File: src/rtl/keyer_pkg.sv
// Shared types and constants for the iambic keyer: FSM states, element codes
// and element/gap lengths expressed in units.
package keyer_pkg;

    typedef enum logic [1:0] {
        ST_IDLE = 2'd0,
        ST_DIT  = 2'd1,
        ST_DAH  = 2'd2,
        ST_GAP  = 2'd3
    } state_e;

    localparam logic [1:0] ELEM_NONE = 2'b00;
    localparam logic [1:0] ELEM_DIT  = 2'b01;
    localparam logic [1:0] ELEM_DAH  = 2'b10;

    localparam logic [1:0] DIT_UNITS = 2'd1;
    localparam logic [1:0] DAH_UNITS = 2'd3;
    localparam logic [1:0] GAP_UNITS = 2'd1;

    function automatic logic [1:0] elemUnits(input logic [1:0] elem);
        return (elem == ELEM_DAH) ? DAH_UNITS : DIT_UNITS;
    endfunction

endpackage

File: src/rtl/element_timer.sv
// Times one keyer phase of units_i x len_i clock cycles; shared by elements and gaps.
// done_o is high only on the final cycle of the phase.
module element_timer
    import keyer_pkg::*;
#(
    parameter int unsigned UnitW = 16
) (
    input  logic             clk_i,
    input  logic             rstn_i,
    input  logic             start_i,
    input  logic [UnitW-1:0] len_i,
    input  logic [1:0]       units_i,
    output logic             done_o
);

    localparam logic [UnitW-1:0] LenOne = UnitW'(1);

    logic [UnitW-1:0] len_q, len_d;
    logic [UnitW-1:0] unitCnt_q, unitCnt_d;
    logic [1:0]       units_q, units_d;
    logic [1:0]       elemCnt_q, elemCnt_d;
    logic             active_q, active_d;

    logic [UnitW-1:0] lenLast;
    logic [1:0]       unitsLast;
    logic             unitLast;
    logic             elemLast;

    // A zero length or unit count is clamped so the phase still lasts one cycle.
    assign lenLast   = (len_q == '0) ? '0 : (len_q - LenOne);
    assign unitsLast = (units_q < DIT_UNITS) ? 2'd0 : (units_q - DIT_UNITS);
    assign unitLast  = (unitCnt_q == lenLast);
    assign elemLast  = (elemCnt_q == unitsLast);
    assign done_o    = active_q & unitLast & elemLast;

    always_comb begin
        len_d     = len_q;
        units_d   = units_q;
        unitCnt_d = unitCnt_q;
        elemCnt_d = elemCnt_q;
        active_d  = active_q;
        if (start_i) begin
            len_d     = len_i;
            units_d   = units_i;
            unitCnt_d = '0;
            elemCnt_d = '0;
            active_d  = 1'b1;
        end else if (active_q) begin
            if (done_o) begin
                active_d = 1'b0;
            end else if (unitLast) begin
                unitCnt_d = '0;
                elemCnt_d = elemCnt_q + 2'd1;
            end else begin
                unitCnt_d = unitCnt_q + LenOne;
            end
        end
    end

    always_ff @(posedge clk_i or negedge rstn_i) begin
        if (!rstn_i) begin
            len_q     <= '0;
            units_q   <= '0;
            unitCnt_q <= '0;
            elemCnt_q <= '0;
            active_q  <= 1'b0;
        end else begin
            len_q     <= len_d;
            units_q   <= units_d;
            unitCnt_q <= unitCnt_d;
            elemCnt_q <= elemCnt_d;
            active_q  <= active_d;
        end
    end

endmodule

File: src/rtl/iambic_keyer.sv
// Iambic paddle sequencer: arbitrates dit/dah paddles into timed key-down
// elements with inter-element gaps and optional mode-B squeeze memory.
module iambic_keyer
    import keyer_pkg::*;
#(
    parameter int unsigned UnitW = 16
) (
    input  logic             clk_i,
    input  logic             rstn_i,
    input  logic             dit_i,
    input  logic             dah_i,
    input  logic             mode_b_i,
    input  logic             en_i,
    input  logic [UnitW-1:0] unit_len_i,
    output logic             key_o,
    output logic             busy_o,
    output logic [1:0]       elem_o
);

    localparam logic [UnitW-1:0] LenOne = UnitW'(1);

    state_e           state_q, state_d;
    logic [1:0]       lastElem_q, lastElem_d;
    logic             ditMem_q, ditMem_d;
    logic             dahMem_q, dahMem_d;
    logic [UnitW-1:0] len_q, len_d;
    logic             key_q;

    logic             timerStart;
    logic [UnitW-1:0] timerLen;
    logic [1:0]       timerUnits;
    logic             timerDone;

    logic [UnitW-1:0] effLen;
    logic             inDitPhase;
    logic             inDahPhase;
    logic             reqDit;
    logic             reqDah;

    assign effLen     = (unit_len_i == '0) ? LenOne : unit_len_i;
    assign inDitPhase = (state_q == ST_DIT) || ((state_q == ST_GAP) && (lastElem_q == ELEM_DIT));
    assign inDahPhase = (state_q == ST_DAH) || ((state_q == ST_GAP) && (lastElem_q == ELEM_DAH));
    // Memories only count in mode B, even if one was set just before a mode change.
    assign reqDit     = dit_i | (ditMem_q & mode_b_i);
    assign reqDah     = dah_i | (dahMem_q & mode_b_i);

    element_timer #(
        .UnitW (UnitW)
    ) u_timer (
        .clk_i   (clk_i),
        .rstn_i  (rstn_i),
        .start_i (timerStart),
        .len_i   (timerLen),
        .units_i (timerUnits),
        .done_o  (timerDone)
    );

    always_comb begin
        state_d    = state_q;
        lastElem_d = lastElem_q;
        len_d      = len_q;
        ditMem_d   = ditMem_q;
        dahMem_d   = dahMem_q;
        timerStart = 1'b0;
        timerLen   = len_q;
        timerUnits = GAP_UNITS;

        if (mode_b_i) begin
            if (inDitPhase && dah_i) dahMem_d = 1'b1;
            if (inDahPhase && dit_i) ditMem_d = 1'b1;
        end else begin
            ditMem_d = 1'b0;
            dahMem_d = 1'b0;
        end

        unique case (state_q)
            ST_IDLE: begin
                if (en_i && dit_i)      state_d = ST_DIT;
                else if (en_i && dah_i) state_d = ST_DAH;
            end
            ST_DIT: begin
                if (timerDone) begin
                    state_d    = ST_GAP;
                    lastElem_d = ELEM_DIT;
                end
            end
            ST_DAH: begin
                if (timerDone) begin
                    state_d    = ST_GAP;
                    lastElem_d = ELEM_DAH;
                end
            end
            ST_GAP: begin
                // Alternation uses memory plus live level; repetition uses live level only.
                if (timerDone) begin
                    if (lastElem_q == ELEM_DIT) begin
                        if (en_i && reqDah)     state_d = ST_DAH;
                        else if (en_i && dit_i) state_d = ST_DIT;
                        else                    state_d = ST_IDLE;
                    end else begin
                        if (en_i && reqDit)     state_d = ST_DIT;
                        else if (en_i && dah_i) state_d = ST_DAH;
                        else                    state_d = ST_IDLE;
                    end
                end
            end
            default: state_d = ST_IDLE;
        endcase

        if (state_d != state_q) begin
            unique case (state_d)
                ST_DIT: begin
                    timerStart = 1'b1;
                    timerLen   = effLen;
                    timerUnits = elemUnits(ELEM_DIT);
                    len_d      = effLen;
                    ditMem_d   = 1'b0;
                end
                ST_DAH: begin
                    timerStart = 1'b1;
                    timerLen   = effLen;
                    timerUnits = elemUnits(ELEM_DAH);
                    len_d      = effLen;
                    dahMem_d   = 1'b0;
                end
                ST_GAP: begin
                    timerStart = 1'b1;
                    timerLen   = len_q;
                    timerUnits = GAP_UNITS;
                end
                default: begin
                    ditMem_d   = 1'b0;
                    dahMem_d   = 1'b0;
                    lastElem_d = ELEM_NONE;
                end
            endcase
        end
    end

    always_ff @(posedge clk_i or negedge rstn_i) begin
        if (!rstn_i) begin
            state_q    <= ST_IDLE;
            lastElem_q <= ELEM_NONE;
            ditMem_q   <= 1'b0;
            dahMem_q   <= 1'b0;
            len_q      <= LenOne;
            key_q      <= 1'b0;
        end else begin
            state_q    <= state_d;
            lastElem_q <= lastElem_d;
            ditMem_q   <= ditMem_d;
            dahMem_q   <= dahMem_d;
            len_q      <= len_d;
            key_q      <= (state_d == ST_DIT) || (state_d == ST_DAH);
        end
    end

    always_comb begin
        elem_o = ELEM_NONE;
        unique case (state_q)
            ST_DIT:  elem_o = ELEM_DIT;
            ST_DAH:  elem_o = ELEM_DAH;
            ST_GAP:  elem_o = lastElem_q;
            default: elem_o = ELEM_NONE;
        endcase
    end

    assign key_o  = key_q;
    assign busy_o = (state_q != ST_IDLE);

endmodule
File: config.mk
export PLATFORM = asap7
export DESIGN_NAME = iambic_keyer
export DESIGN_NICKNAME = d
export VERILOG_FILES = /design/src/rtl/keyer_pkg.sv /design/src/rtl/element_timer.sv /design/src/rtl/iambic_keyer.sv
export SDC_FILE = /design/constraint.sdc
export NUM_CORES = 1
export LEC_CHECK = 0
export ABC_AREA = 1
export BUFFER_PORTS_ARGS = -buffer_cell BUFx2_ASAP7_75t_R
export CAP_MARGIN = 0
export CORE_MARGIN = 0.75
export CORE_UTILIZATION = 45
export CORNER = BC
export DETAILED_ROUTE_END_ITERATION = 16
export HOLD_SLACK_MARGIN = 3.0
export PLACE_DENSITY = 0.65
export SETUP_SLACK_MARGIN = 40.0
export SYNTH_ARGS = -nofsm -noshare
export SYNTH_HDL_FRONTEND = slang
export SYNTH_HIERARCHICAL = 1
export SYNTH_MINIMUM_KEEP_SIZE = 0
export SYNTH_SLANG_ARGS = --single-unit
File: constraint.sdc
# times in ps, capacitances in fF
create_clock -name clk_i -period 620 [get_ports clk_i]
set_input_delay 62 -clock clk_i [delete_from_list [all_inputs] [get_ports clk_i]]
set_output_delay 62 -clock clk_i [all_outputs]
set_load 1 [all_outputs]
File: asap7_excerpts/config.mk
# Some lines of asap7/config.mk
# The design's config.mk overrides what is set with ?=.
export DONT_USE_CELLS          = *x1p*_ASAP7* *xp*_ASAP7*
export DONT_USE_CELLS          += SDF* ICG*
export PLACE_DENSITY ?= 0.60
export MIN_ROUTING_LAYER       ?= M2
export MIN_CLK_ROUTING_LAYER   ?= M4
export MAX_ROUTING_LAYER       ?= M7
File: asap7_excerpts/tech.lef
# Some lines of asap7/lef/asap7_tech_1x_201209.lef
LAYER M2
  TYPE ROUTING ;
  DIRECTION HORIZONTAL ;
  WIDTH 0.018 ;
  PITCH 0.045 0.036 ;
END M2
LAYER M3
  TYPE ROUTING ;
  DIRECTION VERTICAL ;
  PITCH 0.036 ;
  WIDTH 0.018 ;
END M3
LAYER M4
  TYPE ROUTING ;
  DIRECTION HORIZONTAL ;
  PITCH 0.048 ;
  WIDTH 0.024 ;
END M4
LAYER M5
  TYPE ROUTING ;
  DIRECTION VERTICAL ;
  PITCH 0.048 ;
  WIDTH 0.024 ;
END M5
LAYER M6
  TYPE ROUTING ;
  DIRECTION HORIZONTAL ;
  PITCH 0.064 ;
  WIDTH 0.032 ;
END M6
LAYER M7
  TYPE ROUTING ;
  DIRECTION VERTICAL ;
  PITCH 0.064 ;
  WIDTH 0.032 ;
  TYPE ROUTING ;
  DIRECTION VERTICAL ;
END M7
# Some lines of asap7/lef/asap7sc7p5t_28_R_1x_220121a.lef
SITE asap7sc7p5t
  CLASS CORE ;
  SIZE 0.054 BY 0.270 ;
END asap7sc7p5t
File: asap7_excerpts/setRC.tcl
# Some lines of asap7/setRC.tcl
# Resistance in kohm and capacitance in fF, per um of wire. Final timing uses extracted values instead.
set_layer_rc -layer M2 -resistance 4.62311E-02 -capacitance 1.84542E-01
set_layer_rc -layer M3 -resistance 3.63251E-02 -capacitance 1.53955E-01
set_layer_rc -layer M4 -resistance 2.03083E-02 -capacitance 1.89434E-01
set_layer_rc -layer M5 -resistance 1.93005E-02 -capacitance 1.71593E-01
set_layer_rc -layer M6 -resistance 1.18619E-02 -capacitance 1.76146E-01
set_layer_rc -layer M7 -resistance 1.25311E-02 -capacitance 1.47030E-01
set_wire_rc -signal -resistance 3.23151E-02 -capacitance 1.73323E-01
set_wire_rc -clock -resistance 5.13971E-02 -capacitance 1.44549E-01
File: asap7_excerpts/cells.lib
/* Parts of the Liberty data used for synthesis and timing (excerpt, values as in the source).
   Cells: for some kinds of gate, the type with the most total area after synthesis of run 1. Some
   cells of the worst setup path after synthesis of run 1 are included. Some of that path's arcs
   have their delay table, with only the index points near the path's slews and loads. The other
   tables are samples, cut to their first index points. All files have the units and conditions of
   the first. Everything else is left out. */
/* asap7/lib/NLDM/asap7sc7p5t_INVBUF_RVT_FF_nldm_220122.lib.gz */
library (asap7sc7p5t_INVBUF_RVT_FF_nldm_211120) {
  delay_model : table_lookup;
  capacitive_load_unit (1,ff);
  leakage_power_unit : "1pW";
  time_unit : "1ps";
  voltage_unit : "1V";
  input_threshold_pct_fall : 50;
  input_threshold_pct_rise : 50;
  nom_temperature : 0;
  nom_voltage : 0.77;
  output_threshold_pct_fall : 50;
  output_threshold_pct_rise : 50;
  slew_lower_threshold_pct_fall : 10;
  slew_lower_threshold_pct_rise : 10;
  slew_upper_threshold_pct_fall : 90;
  slew_upper_threshold_pct_rise : 90;
  operating_conditions (PVT_0P77V_0C) {
    process : 1;
    temperature : 0;
    voltage : 0.77;
  }
  lu_table_template (delay_template_7x7_x1) {
    variable_1 : input_net_transition;
    variable_2 : total_output_net_capacitance;
  }
  cell (BUFx3_ASAP7_75t_R) {
    area : 0.08748;
    pin (Y) {
      direction : output;
      function : "A";
      timing () {
        related_pin : "A";
        timing_sense : positive_unate;
        timing_type : combinational;
        cell_fall (delay_template_7x7_x1) {
          index_1 ("20, 40, 80");
          index_2 ("5.76, 11.52, 23.04");
          values ( \
            "21.196, 26.0084, 35.091", \
            "26.0286, 30.9357, 40.0614", \
            "32.795, 37.8172, 47.0131" \
          );
        }
      }
    }
    pin (A) {
      direction : input;
      capacitance : 0.693513;
      rise_capacitance : 0.693366;
      fall_capacitance : 0.693513;
    }
  }
}
/* asap7/lib/NLDM/asap7sc7p5t_OA_RVT_FF_nldm_211120.lib.gz */
library (asap7sc7p5t_OA_RVT_FF_nldm_211120) {
  lu_table_template (delay_template_7x7_x1) {
    variable_1 : input_net_transition;
    variable_2 : total_output_net_capacitance;
  }
  cell (OA21x2_ASAP7_75t_R) {
    area : 0.10206;
    pin (Y) {
      direction : output;
      function : "(A1 * B) + (A2 * B)";
      timing () {
        related_pin : "A1";
        timing_sense : positive_unate;
        timing_type : combinational;
        cell_fall (delay_template_7x7_x1) {
          index_1 ("5, 10, 20, 40");
          index_2 ("1.44, 2.88, 5.76");
          values ( \
            "16.9888, 19.4744, 23.5925", \
            "18.0556, 20.5361, 24.6566", \
            "20.2547, 22.7275, 26.8179", \
            "23.7309, 26.284, 30.5035" \
          );
        }
      }
    }
    pin (A1) {
      direction : input;
      capacitance : 0.618357;
      rise_capacitance : 0.61012;
      fall_capacitance : 0.618357;
    }
    pin (A2) {
      direction : input;
      capacitance : 0.64849;
      rise_capacitance : 0.64849;
      fall_capacitance : 0.648421;
    }
    pin (B) {
      direction : input;
      capacitance : 0.636321;
      rise_capacitance : 0.636321;
      fall_capacitance : 0.629252;
    }
  }
  cell (OAI21x1_ASAP7_75t_R) {
    area : 0.11664;
    leakage_power () {
      value : 91.5746;
    }
    pin (Y) {
      direction : output;
      function : "(!A1 * !A2) + (!B)";
    }
    pin (A1) {
      direction : input;
      capacitance : 1.23921;
      rise_capacitance : 1.23921;
      fall_capacitance : 1.22492;
    }
    pin (A2) {
      direction : input;
      capacitance : 1.07892;
      rise_capacitance : 1.07761;
      fall_capacitance : 1.07892;
    }
    pin (B) {
      direction : input;
      capacitance : 1.37889;
      rise_capacitance : 1.37827;
      fall_capacitance : 1.37889;
    }
  }
}
/* asap7/lib/NLDM/asap7sc7p5t_SIMPLE_RVT_FF_nldm_211120.lib.gz */
library (asap7sc7p5t_SIMPLE_RVT_FF_nldm_250407) {
  lu_table_template (delay_template_7x7) {
    variable_1 : input_net_transition;
    variable_2 : total_output_net_capacitance;
  }
  power_lut_template (power_template_7x7) {
    variable_1 : input_transition_time;
    variable_2 : total_output_net_capacitance;
  }
  cell (AND4x1_ASAP7_75t_R) {
    area : 0.10206;
    pin (Y) {
      direction : output;
      function : "(A * B * C * D)";
      timing () {
        related_pin : "D";
        timing_sense : positive_unate;
        timing_type : combinational;
        cell_rise (delay_template_7x7) {
          index_1 ("10, 20");
          index_2 ("0.72, 1.44");
          values ( \
            "22.1376, 25.022", \
            "23.1777, 26.0617" \
          );
        }
      }
    }
    pin (A) {
      direction : input;
      capacitance : 0.65759;
      rise_capacitance : 0.656388;
      fall_capacitance : 0.65759;
    }
    pin (B) {
      direction : input;
      capacitance : 0.613859;
      rise_capacitance : 0.613859;
      fall_capacitance : 0.603316;
    }
    pin (C) {
      direction : input;
      capacitance : 0.612111;
      rise_capacitance : 0.612111;
      fall_capacitance : 0.600632;
    }
    pin (D) {
      direction : input;
      capacitance : 0.630056;
      rise_capacitance : 0.630056;
      fall_capacitance : 0.617848;
    }
  }
  cell (NAND2x1_ASAP7_75t_R) {
    area : 0.08748;
    cell_leakage_power : 73.0228;
    leakage_power () {
      value : 73.0228;
    }
    pin (Y) {
      direction : output;
      function : "(!A) + (!B)";
      internal_power () {
        related_pin : "B";
        rise_power (power_template_7x7) {
          index_1 ("5, 10");
          index_2 ("0.72, 1.44, 2.88");
          values ( \
            "0.258992, 0.283162, 0.305277", \
            "0.236216, 0.257186, 0.281577" \
          );
        }
      }
    }
    pin (A) {
      direction : input;
      capacitance : 1.07898;
      rise_capacitance : 1.07898;
      fall_capacitance : 1.04531;
    }
    pin (B) {
      direction : input;
      capacitance : 1.08055;
      rise_capacitance : 1.07894;
      fall_capacitance : 1.08055;
    }
  }
  cell (NAND2x2_ASAP7_75t_R) {
    area : 0.1458;
    pin (Y) {
      direction : output;
      function : "(!A) + (!B)";
      timing () {
        related_pin : "A";
        timing_sense : negative_unate;
        timing_type : combinational;
        cell_rise (delay_template_7x7) {
          index_1 ("5, 10, 20, 40, 80");
          index_2 ("5.76, 11.52");
          values ( \
            "13.6363, 21.3366", \
            "15.3199, 23.0438", \
            "18.7669, 26.515", \
            "24.8643, 33.517", \
            "33.5988, 44.9362" \
          );
        }
      }
    }
    pin (A) {
      direction : input;
      capacitance : 2.09909;
      rise_capacitance : 2.09909;
      fall_capacitance : 2.03619;
    }
    pin (B) {
      direction : input;
      capacitance : 2.22176;
      rise_capacitance : 2.21795;
      fall_capacitance : 2.22176;
    }
  }
  cell (NOR2x1_ASAP7_75t_R) {
    area : 0.08748;
    cell_leakage_power : 45.8729;
    leakage_power () {
      value : 45.8729;
    }
    pin (Y) {
      direction : output;
      function : "(!A * !B)";
    }
    pin (A) {
      direction : input;
      capacitance : 1.08944;
      rise_capacitance : 1.05275;
      fall_capacitance : 1.08944;
    }
    pin (B) {
      direction : input;
      capacitance : 1.10419;
      rise_capacitance : 1.10419;
      fall_capacitance : 1.10223;
    }
  }
  cell (XOR2x2_ASAP7_75t_R) {
    area : 0.16038;
    pin (Y) {
      direction : output;
      function : "(A * !B) + (!A * B)";
      timing () {
        related_pin : "A";
        timing_sense : non_unate;
        timing_type : combinational;
        cell_rise (delay_template_7x7) {
          index_1 ("10, 20, 40, 80");
          index_2 ("1.44, 2.88, 5.76");
          values ( \
            "24.9618, 27.5928, 32.0635", \
            "27.5547, 30.1879, 34.6614", \
            "31.3886, 34.001, 38.463", \
            "37.0121, 39.6316, 44.0942" \
          );
        }
      }
    }
    pin (A) {
      direction : input;
      capacitance : 0.995826;
      rise_capacitance : 0.918719;
      fall_capacitance : 0.995826;
    }
    pin (B) {
      direction : input;
      capacitance : 1.08174;
      rise_capacitance : 1.08174;
      fall_capacitance : 1.0752;
    }
  }
}
/* asap7/lib/NLDM/asap7sc7p5t_SEQ_RVT_FF_nldm_220123.lib */
library (asap7sc7p5t_SEQ_RVT_FF_nldm_220123) {
  lu_table_template (delay_template_7x7) {
    variable_1 : input_net_transition;
    variable_2 : total_output_net_capacitance;
  }
  power_lut_template (passive_power_template_7x1) {
    variable_1 : input_transition_time;
  }
  cell (DFFASRHQNx1_ASAP7_75t_R) {
    area : 0.37908;
    leakage_power () {
      value : 190.671;
    }
    pin (QN) {
      direction : output;
      function : "IQN";
      timing () {
        related_pin : "CLK";
        timing_sense : non_unate;
        timing_type : rising_edge;
        cell_fall (delay_template_7x7) {
          index_1 ("5, 10");
          index_2 ("1.44, 2.88, 5.76, 11.52");
          values ( \
            "40.4407, 46.7566, 56.3899, 71.9257", \
            "41.9779, 48.2945, 57.9249, 73.4601" \
          );
        }
      }
    }
    pin (CLK) {
      direction : input;
      capacitance : 0.503152;
      rise_capacitance : 0.503152;
      fall_capacitance : 0.502958;
      internal_power () {
        when : "(!D * !RESETN * !SETN * !QN)";
        rise_power (passive_power_template_7x1) {
          index_1 ("5, 10");
          values ( \
            "0.3345, 0.32966" \
          );
        }
      }
    }
    pin (D) {
      direction : input;
      capacitance : 0.623429;
      rise_capacitance : 0.623429;
      fall_capacitance : 0.620511;
    }
    pin (RESETN) {
      direction : input;
      capacitance : 0.802909;
      rise_capacitance : 0.802909;
      fall_capacitance : 0.800303;
    }
    pin (SETN) {
      direction : input;
      capacitance : 1.16446;
      rise_capacitance : 1.16211;
      fall_capacitance : 1.16446;
    }
    ff (IQN,IQNN) {
      clear : "!SETN";
      clocked_on : "CLK";
      next_state : "!D";
      preset : "!RESETN";
    }
  }
}
# Use of the excerpt's cells after synthesis of run 1
synth_cells_by_type:
  columns: ["lib_cell", "count", "area_um2"]
  rows:
  - ["DFFASRHQNx1", 60, 22.745]
  - ["NAND2x1", 83, 7.261]
  - ["NOR2x1", 71, 6.211]
  - ["OAI21x1", 51, 5.949]
  - ["XOR2x2", 37, 5.934]
  - ["NAND2x2", 18, 2.624]
  - ["OA21x2", 9, 0.919]
  - ["AND4x1", 5, 0.510]
  - ["BUFx3", 4, 0.350]
  - ["other types (31)", 235, 24.917]
  - ["all cells", 573, 77.420]

# Cell delays on the worst setup path before layout of run 1
# OpenSTA, ideal clock, no wires.
synth_launch:
  path_kind: "reg-to-reg"
  launch_clock_arrival_ps: 0.0
synth_path_arcs:
  columns: ["lib_cell", "pins", "edge_in_out", "in_slew_ps", "load_fF", "cell_delay_ps", "t_out_ps"]
  rows:
  - ["DFFASRHQNx1", "CLK to QN", "rise to fall", 0.0, 4.81, 51.7, 51.7]
  - ["NAND2x2", "A to Y", "fall to rise", 36.0, 7.07, 25.6, 77.2]
  - ["NOR2x2", "B to Y", "rise to fall", 31.7, 4.32, 15.8, 93.0]
  - ["NAND2x2", "A to Y", "fall to rise", 18.5, 10.40, 24.5, 117.5]
  - ["NOR3x2", "B to Y", "rise to fall", 37.3, 10.99, 30.2, 147.7]
  - ["NOR2x1", "B to Y", "fall to rise", 41.2, 1.84, 16.9, 164.6]
  - ["XOR2x2", "A to Y", "rise to rise", 22.1, 1.71, 28.4, 193.0]
  - ["AND4x1", "D to Y", "rise to rise", 10.3, 0.66, 21.9, 214.9]
  - ["AND4x1", "A to Y", "rise to rise", 10.0, 0.66, 19.9, 234.9]
  - ["AND4x1", "A to Y", "rise to rise", 10.1, 0.69, 20.1, 255.0]
  - ["BUFx3", "A to Y", "rise to rise", 10.2, 6.04, 18.0, 272.9]
  - ["INVx1", "A to Y", "rise to fall", 15.2, 3.29, 13.9, 286.8]
  - ["OA21x2", "A1 to Y", "fall to fall", 19.0, 1.10, 19.5, 306.3]
  - ["NOR2x1", "B to Y", "fall to rise", 7.4, 3.79, 14.8, 321.1]
  - ["AND2x2", "A to Y", "rise to rise", 25.4, 1.93, 18.9, 340.0]
  - ["INVx1", "A to Y", "rise to fall", 10.2, 1.38, 7.8, 347.8]
  - ["OAI21x1", "B to Y", "fall to rise", 9.4, 2.23, 8.1, 355.9]
  - ["NOR2x2", "B to Y", "rise to fall", 20.9, 10.40, 21.6, 377.5]
  - ["BUFx3", "A to Y", "fall to fall", 31.5, 9.89, 27.5, 405.0]
  - ["NOR2x1", "B to Y", "fall to rise", 19.9, 1.09, 10.5, 415.5]
  - ["BUFx4f", "A to Y", "rise to rise", 13.5, 7.32, 18.2, 433.7]
  - ["BUFx2", "A to Y", "rise to rise", 14.2, 9.46, 26.9, 460.6]
  - ["BUFx2", "A to Y", "rise to rise", 30.9, 6.20, 26.2, 486.7]
  - ["AO21x1", "A1 to Y", "rise to rise", 21.7, 0.62, 14.5, 501.2]
synth_path_end:
  arrival_ps: 501.2
  required_time_ps: 605.3
  setup_slack_ps: 104.0

==> metrics.txt, run 1 <==
Post-CTS Hold Fix Bufs=0; Worst Tran Pin Value=169 ps; area of the multi-input gates=47.9 um2; crit-path leading delay family=simple AND/OR/NAND/NOR gates; share of cells above drive strength 1=0.237; number of synthesized register bits=60; Setup CP Type=flop to flop; total standard cell area after synthesis=77.4 um2; clk sinks=60; CTS tree=built; CP Capture Type=flop; Vias per Instance=6.28; Storage cell area=22.7 um2; Final Hold Viols=0; Tcrit/Tclk final=0.893; core area=169 um2; min Tclk post-route=554 ps; Synth top area share=0.294; Wirelength per Cell=1.67 um; outcome=completed; antenna viol nets, final=0; drt pass-1 iters=2; # rows=48; Post-synth top flop=DFFASRHQNx1; skew final=3.85 ps; worst hold margin=35.0 ps; first-pass GRT wire length=2.10 mm; CP Max Fanout=43; CP Launch Type=flop; arrival time worst endpoint=593 ps; DP HPWL=1.01 mm; H-tree depth=3; VDD IR max=6.08 mV; asr flop ratio synth=1.00; Synth Warn #=33; synthesis-to-layout area growth=7.80%; clock latency on the worst-skew pair=47 ps; post-synthesis compound-gate area fraction=0.181; hold crit path type=input pin to flop; largest family of logic cells by synthesized area=simple AND/OR/NAND/NOR gates; First DRT Iteration DRCs=64; fmax=1.81 GHz; largest net degree at the start of global routing=61; Tot GR Track Use=0.0774; DIE HEIGHT=14.6 um; die footprint=214 um2; Die X-Extent=14.6 um; most frequent cells after synthesis=NAND2x1 (83), INVx1 (73), NOR2x1 (71), DFFASRHQNx1 (60), OAI21x1 (51); Syn Area/Cell=0.135 um2; Crit path buffers/inverters=3; Initial Util=0.457; post-CTS setup buffers=0; Pleak=43.9 nW; clock buffer count from CTS=9; WL final=1.25 mm; CP max stage cell=DFFASRHQNx1; RSZ-0062 raised after global routing=no; post-synthesis adder-cell area fraction=0; Congestion Overflow GR=0; Clock Pin Slew Worst Setup and Hold Paths=16 ps; port buffer count=25; Vias=4692; CP peak stage delay=57 ps; Unique masters post-synth=40; clk buf depth=2; DRC viols=0; Synth area leader=DFFASRHQNx1; leading post-synthesis cells by cell area=DFFASRHQNx1 (29%), NAND2x1 (9.4%), NOR2x1 (8.0%), OAI21x1 (7.7%), XOR2x2 (7.7%); xor/xnor cell area share of the yosys netlist=0.0870; Setup violations, final=0; vias in the first global route=4425; Final Max Slew Viols=0; crit-path cells=NAND2x2, NOR2x2, NAND2x2, NOR2x2, NAND2x2, NAND2x1, XOR2x2, AND4x1, AND4x1, AND4x1, INVx1, OA21x2, NOR2x1, AOI21x1, INVx1, NOR2x1, NOR2x1, BUFx6f, AOI21x1, NAND2x1, OAI21x1; filler instances=887; Max transition margin=0.473; fraction of the mapped netlist area in simple logic gates=0.351; TNS Setup=0 ps; Final nets=669; IO Count=26; CTS Root Cell=BUFx4; Power Density=15200 mW/mm2; Worst Path Required=660 ps; MaxCap Viol Count=0; register area share after synthesis=0.294; count leader, synth=NAND2x1; ant diodes=0; GPL Wtd Cong=0.536; post-synthesis cell count=573
==> registers in the layout (all words and copies together) (netlist names) <==
name               flops
len_q                 16
u_timer/len_q         16
u_timer/unitCnt_q     16
lastElem_q             2
state_q                2
u_timer/elemCnt_q      2
u_timer/units_q        2
dahMem_q               1
ditMem_q               1
key_o                  1
u_timer/active_q       1
==> layout by cell type (no fill, tap or decap), drive strengths merged, types with 3 or more instances in the layout <==
| master | instances |
|---|---|
| AOI22 | 3 |
| TIEHI | 61 |
| XOR2 | 37 |
| AOI21 | 18 |
| NOR2 | 83 |
| NAND3 | 25 |
| AND3 | 5 |
| OAI22 | 5 |
| OR4 | 7 |
| NOR3 | 8 |
| DFFASRHQN | 60 |
| OA21 | 9 |
| AND2 | 10 |
| AO32 | 3 |
| NAND2 | 101 |
| INV | 80 |
| OA22 | 3 |
| OAI21 | 51 |
| AO21 | 27 |
| XNOR2 | 5 |
| BUF | 40 |
| AND4 | 5 |
==> logic make-up after synthesis <==
logic type | Yosys count
flops | 60
other cells | 2
xor+xnor | 42
compound gates | 123
buf+inv | 101
simple gates | 245
==> layer usage <==
metal,wire length [um],share of wire,global-route usage,vias to the layer above
M7,0,0,0,-
M6,0,0,0,0
M5,20,0.016,0.0189,0
M4,56,0.045,0.0211,19
M3,627,0.50,0.154,143
M2,545,0.44,0.184,2625
M1,-,-,-,1905
==> report_power, final <==
part / leakage [nW] / switching [mW] / internal [mW]
Clock: 1.35 / 0.0571 / 0.0608
Combinational: 35.9 / 0.538 / 0.344
Sequential: 6.59 / 0.0634 / 0.205
==> repair_timing <==
action                     CTS  global route
hold endpoints to repair     0             0
setup endpoints to repair    0             7
gates resized for setup      0             1
==> tightest hold or removal path, stage by stage <==
cell and delay, ps:
BUFx2 14, NAND3x2 12, NAND2x2 6
==> cell type report <==
cell class | count | share of cell area
well taps | 96 | 0.0335
tie cells | 61 | 0.0320
flip-flops and latches | 60 | 0.273
repair buffers | 28 | 0.0257
inverters | 77 | 0.0418
clock inverters | 3 | 0.00280
multi-input cells | 410 | 0.574
clock buffers | 12 | 0.0175
==> worst paths after layout <==
path                                                    from                           endpoint  slack [ps]  cells past startpoint
max                             u_timer/len_q[0]$_DFFE_PN0P_   u_timer/unitCnt_q[6]$_DFFE_PN0P_          66                     21
min                                            unit_len_i[9]                 len_q[9]$_DFF_PN0_          35                      3
max reg2reg                     u_timer/len_q[0]$_DFFE_PN0P_   u_timer/unitCnt_q[6]$_DFFE_PN0P_          66                     21
min reg2reg                u_timer/unitCnt_q[13]$_DFFE_PN0P_  u_timer/unitCnt_q[13]$_DFFE_PN0P_          39                      1
max in group asynchronous                             rstn_i                 len_q[0]$_DFF_PN1_         504                      2
min in group asynchronous                             rstn_i   u_timer/unitCnt_q[1]$_DFFE_PN0P_          41                      2
==> through the flow <==
step,setup slack [ps],util,instances,total power [mW],cell area [um2]
after floorplan,104,-,632,1.13,80.0
after global placement,70.1,0.483,732,1.15,81.8
after detailed placement,60.2,0.483,732,1.16,81.8
after CTS,56.0,0.493,747,1.27,83.4
after global routing,40.7,0.493,747,1.32,83.5
final,66.4,0.493,747,1.27,83.5
Note: power is estimated with default switching activity, not from simulation.
==> run 2, diff against run 1 <==
--- a/config.mk
+++ b/config.mk
@@ -8,6 +8,7 @@
 export ABC_AREA = 1
 export BUFFER_PORTS_ARGS = -buffer_cell BUFx2_ASAP7_75t_R
 export CAP_MARGIN = 0
+export CORE_ASPECT_RATIO = 1.75
 export CORE_MARGIN = 0.75
 export CORE_UTILIZATION = 45
 export CORNER = BC
==> run 2 against run 1 <==
Die area grew 0.73%. Cell count up 4.4%. Count of clock-buffer cells in the layout shrank 1. Non-clock buffer count is 1 lower. Critical path type unchanged. Largest cell class unchanged.
==> metrics.txt, run 2 (same netlist as run 1, synthesis figures left out) <==
wl on M2=461 um; GPL Wtd Cong=0.615; ant diodes=0; Final Max Slew Viols=0; min Tclk post-route=555 ps; largest net degree at the start of global routing=61; die footprint=215 um2; hold crit path type=input pin to flop; IO Count=26; clock buffer count from CTS=9; Final Hold Viols=0; DP HPWL=1.11 mm; CP Launch Type=flop; Clock Pin Slew Worst Setup and Hold Paths=16 ps; MaxCap Viol Count=0; Post-CTS Hold Fix Bufs=0; Vias per Instance=6.10; CTS Root Cell=BUFx4; first-pass GRT wire length=2.26 mm; commonest non-fill, non-tap cell in the layout=NAND2x1; pre-CTS setup slack=53.1 ps; area post-placement=82.5 um2; Tot GR Track Use=0.0815; Worst Tran Pin Value=217 ps; share of cells above drive strength 1=0.235; skew final=3.38 ps; Vias=4756; worst setup margin=64.8 ps; antenna viol nets, final=0; Final nets=669; TNS Setup=0 ps; biggest regs=len_q x16, u_timer/len_q x16, u_timer/unitCnt_q x16; max layer used=M5; synthesis-to-layout area growth=9.00%; Tcrit/Tclk final=0.895; Die X-Extent=11.4 um; clk buf depth=2; CP Capture Type=flop; Setup violations, final=0; VDD IR max=5.57 mV; DRC viols=0; final cell count without fillers=780; H-tree depth=3; DIE HEIGHT=18.9 um; Initial Util=0.453; Power Density=15100 mW/mm2; arrival time worst endpoint=596 ps; WL final=1.38 mm; Pleak=43.9 nW; post-route total power=1.28 mW; Int Power=606 uW; core area=171 um2; port buffer count=25; M3 wire len=831 um; clock latency on the worst-skew pair=48 ps; WL M4=44 um; Max transition margin=0.323; sw power=673 uW; CP Max Fanout=13; vias in the first global route=4681; Reg power frac=0.211; dpl cells=763; post-route cell area=84.4 um2; clk sinks=60; First DRT Iteration DRCs=71; Wirelength per Cell=1.77 um; sw frac=0.526; RSZ-0062 raised after global routing=no; most frequent cells in the layout=NAND2x1 (83), INVx1 (73), NOR2x1 (71); fmax=1.80 GHz; # rows=64; drt pass-1 iters=5; Setup CP Type=flop to flop; post-CTS resize count=0; Congestion Overflow GR=0; CTS tree=built; outcome=completed; combinational power share=0.698; post-CTS setup buffers=0; Clk pwr share=0.092; Worst Path Required=661 ps; filler instances=937; R2R cell count=21; Hold Crit Depth=3
## run 2: layout make-up
cell class | instances | area, um2 | area share
clock buffers | 11 | 1.33 | 0.0157
tie cells | 61 | 2.67 | 0.0316
well taps | 128 | 3.73 | 0.0442
flip-flops and latches | 60 | 22.7 | 0.270
clock inverters | 5 | 0.408 | 0.00484
multi-input cells | 411 | 48.0 | 0.569
repair buffers | 27 | 2.00 | 0.0237
inverters | 77 | 3.48 | 0.0413
## run 2: worst max-delay path: stages, from the launching register on
cell and delay, ps:
DFFASRHQNx1 57, NAND2x2 27, NOR2x2 17, NAND2x2 25
NOR2x2 18, NAND2x2 32, NAND2x1 17, XOR2x2 29
AND4x1 21, AND4x1 22, AND4x1 41, INVx1 23
AOI21x1 19, NAND2x1 10, AOI21x1 16, INVx1 16
NOR2x1 13, NOR2x1 31, INVx1 29, OAI21x1 39
NAND2x1 22, OAI21x1 10
## run 2: power groups by stage
stage	registers, mW	logic [mW]	clock network, mW
global route	0.274	0.932	0.125
floorplan	0.250	0.878	0
finish	0.269	0.892	0.117
global placement	0.272	0.884	0
detailed placement	0.273	0.892	0
CTS	0.270	0.893	0.119
## run 2: metal layers
metal / vias up / track usage
M6: 0 / 0
M3: 131 / 0.191
M5: 0 / 0.0282
M1: 1908 / -
M4: 34 / 0.0176
M2: 2683 / 0.154
M7: - / 0
## run 2: per-stage QoR
| step | hold WS [ps] | util |
|---|---|---|
| after detailed placement | 38.6 | 0.483 |
| after global placement | 38.3 | 0.483 |
| after floorplan | 36.2 | - |
| after CTS | 31.0 | 0.494 |
| final | 33.8 | 0.494 |
| after global routing | 30.2 | 0.494 |
## run 2: path summary, 6_finish.rpt
path                                                        start                           endpoint  slack (ps)
worst min register to register  u_timer/unitCnt_q[13]$_DFFE_PN0P_  u_timer/unitCnt_q[13]$_DFFE_PN0P_          39
worst min-delay path                                unit_len_i[4]                 len_q[4]$_DFF_PN0_          34
min in group asynchronous                                  rstn_i   u_timer/elemCnt_q[1]$_DFFE_PN0P_          48
max in group asynchronous                                  rstn_i                 len_q[0]$_DFF_PN1_         486
worst max register to register       u_timer/len_q[0]$_DFFE_PN0P_  u_timer/unitCnt_q[15]$_DFFE_PN0P_          65
worst max-delay path                 u_timer/len_q[0]$_DFFE_PN0P_  u_timer/unitCnt_q[15]$_DFFE_PN0P_          65
==> run 3, diff against run 2 <==
--- a/config.mk
+++ b/config.mk
@@ -5,17 +5,19 @@
 export SDC_FILE = /design/constraint.sdc
 export NUM_CORES = 1
 export LEC_CHECK = 0
-export ABC_AREA = 1
 export BUFFER_PORTS_ARGS = -buffer_cell BUFx2_ASAP7_75t_R
 export CAP_MARGIN = 0
+export CELL_PAD_IN_SITES_DETAIL_PLACEMENT = 1
+export CELL_PAD_IN_SITES_GLOBAL_PLACEMENT = 1
 export CORE_ASPECT_RATIO = 1.75
 export CORE_MARGIN = 0.75
 export CORE_UTILIZATION = 45
 export CORNER = BC
 export DETAILED_ROUTE_END_ITERATION = 16
 export HOLD_SLACK_MARGIN = 3.0
-export PLACE_DENSITY = 0.65
+export PLACE_DENSITY = 0.77
 export SETUP_SLACK_MARGIN = 40.0
+export SLEW_MARGIN = 5
 export SYNTH_ARGS = -nofsm -noshare
 export SYNTH_HDL_FRONTEND = slang
 export SYNTH_HIERARCHICAL = 1
==> run 3 against run 2 <==
Clock power shrank 9%. First-iteration DRC count is 39% higher. Cell count down 21%. Cell area decreased by 22%. Fmax shrank 0.86%. Setup slack lost 4.8 ps. Largest cell class unchanged.
==> metrics.txt, run 3 <==
DIE HEIGHT=16.6 um; min Tclk post-route=560 ps; flop-to-flop setup slack=60 ps; Power Density=14200 mW/mm2; post-synthesis cell count=425; clock buffer count from CTS=9; most frequent cells after synthesis=DFFASRHQNx1 (60), INVx1 (55), AO21x1 (43), NOR2x1 (33), OA21x2 (23); total standard cell area after synthesis=58.5 um2; max layer used=M5; Synth Warn #=33; count leader, synth=DFFASRHQNx1; # rows=55; clk buf depth=2; fmax=1.79 GHz; DRC viols=0; commonest non-fill, non-tap cell in the layout=TIEHIx1; Wirelength per Cell=1.96 um; Unique masters post-synth=45; dpl cells=599; leading post-synthesis cells by cell area=DFFASRHQNx1 (39%), AO21x1 (6.4%), NOR2x1 (4.9%), INVx1 (4.1%), OA21x2 (4.0%); register area share after synthesis=0.389; M3 wire len=715 um; Final Max Slew Viols=0; DP HPWL=918 um; clk sinks=60; Syn Area/Cell=0.138 um2; core area=128 um2; pre-CTS setup slack=44.5 ps; arrival time worst endpoint=592 ps; Clock Pin Slew Worst Setup and Hold Paths=18 ps; Setup violations, final=0; Final Hold Viols=0; CP Capture Type=flop; synthesis-to-layout area growth=12.7%; MaxCap Viol Count=0; vias in the first global route=4111; IO Count=26; antenna viol nets, final=0; Worst Tran Pin Value=106 ps; Initial Util=0.459; first-pass GRT wire length=1.96 mm; CP startpoint=u_timer/len_q[0]$_DFFE_PN0P_; outcome=completed; skew final=3.53 ps; Worst Path Required=652 ps; TNS Setup=0 ps; drt pass-1 iters=3; Post-CTS Hold Fix Bufs=0; WL M4=39 um; CP Launch Type=flop; post-route total power=934 uW; Tcrit/Tclk final=0.903; die footprint=168 um2; H-tree depth=3; share of cells above drive strength 1=0.259; hold crit path type=input pin to async pin; asr flop ratio synth=1.00; CTS tree=built; Synth area leader=DFFASRHQNx1; Vias per Instance=6.61; Synth top area share=0.389; final cell count without fillers=620; biggest regs=len_q x16, u_timer/len_q x16, u_timer/unitCnt_q x16; Die X-Extent=10.1 um; worst r2r src=u_timer/len_q[0]$_DFFE_PN0P_; port buffer count=25; number of synthesized register bits=60; Max transition margin=0.670; largest net degree at the start of global routing=33; clock latency on the worst-skew pair=47 ps; GPL Wtd Cong=0.582; Tot GR Track Use=0.0910; Post-synth top flop=DFFASRHQNx1; VDD IR max=3.15 mV; RSZ-0062 raised after global routing=no; WL final=1.21 mm; Congestion Overflow GR=0; Pleak=33.1 nW; ant diodes=0; Setup CP Type=flop to flop; CP Max Fanout=20; CTS Root Cell=BUFx4; wl on M2=436 um; Final nets=527; worst setup margin=60.1 ps; most frequent cells in the layout=TIEHIx1 (61), DFFASRHQNx1 (60), INVx1 (55); First DRT Iteration DRCs=99; Vias=4097
[run 3: cell types whose count changed after synthesis, sizes merged, moves of 9 or more]
cell   delta
AND2      +9
AND3     +10
AND4     +11
AO21     +16
INV      -22
NAND2    -90
NAND3    -22
NOR2     -49
OA21     +14
OAI21    -45
OR3      +27
XOR2     -31
[run 3: critical path: stages, from the launching register on]
cell and delay (ps):
DFFASRHQNx1 62, AND4x2 41, BUFx3 18, AND3x1 18, XNOR2x2 27, AO22x1 20, AO32x1 25, OR4x1 32
OR3x1 26, INVx1 24, AO21x1 18, AND2x4 17, AO221x1 31, NOR2x1 12, AO21x1 19, OA22x2 28
INVx1 28, OA21x2 43, AND5x1 35, AO21x1 13
[run 3: path summary, 6_finish.rpt]
kind	endpoint	depth (start not counted)
hold reg to reg	len_q[0]$_DFF_PN1_	1
setup reg to reg	u_timer/unitCnt_q[13]$_DFFE_PN0P_	19
min in group clk_i	len_q[3]$_DFF_PN0_	2
hold / removal	u_timer/elemCnt_q[1]$_DFFE_PN0P_	1
max in group asynchronous	len_q[0]$_DFF_PN1_	2
setup / recovery	u_timer/unitCnt_q[13]$_DFFE_PN0P_	19
[run 3: where the power goes]
part           internal [mW]  total (mW)  switching, mW
Sequential             0.217       0.285         0.0674
Clock                 0.0420       0.106         0.0643
Combinational          0.275       0.543          0.268
Total                  0.534       0.934          0.400
[run 3: metrics by stage]
step	hold slack, ps	util	instance area [um2]
after floorplan	35.9	-	61.0
after global placement	36.9	0.501	63.9
after detailed placement	37.7	0.501	63.9
after CTS	28.8	0.513	65.4
after global routing	26.8	0.517	65.9
final	29.9	0.517	65.9
[run 3: area by class of cell]
cell class                 instances  area (um2)
fill                             915        61.6
multi-input combinational        286        30.9
sequential                        60        22.7
tap                              110        3.21
tie                               61        2.67
timing repair buffer              32        2.43
inverter                          55        2.41
clock buffer                       9       0.919
clock inverter                     7       0.612
[run 3: metal layers]
layer	up-vias	track usage
M5	0	0.0223
M2	2356	0.179
M7	-	0
M4	26	0.0171
M1	1588	-
M6	0	0
M3	127	0.216
[run 3: cells by family after synthesis]
family                 count (synthesis)  share of synthesized area
XOR/XNOR                              19                     0.0529
AO/OA/AOI/OAI                        115                      0.215
buffers and inverters                 78                     0.0835
other                                  2                    0.00150
flip-flops                            60                      0.389
AND/OR/NAND/NOR                      151                      0.258
[run 3: timing repair]
item                                    CTS  global route
setup buffers                             0             4
gates resized for setup                   0             1
endpoints found under the setup margin    2            18
gates cloned                              0             1
pin swaps                                 1             2
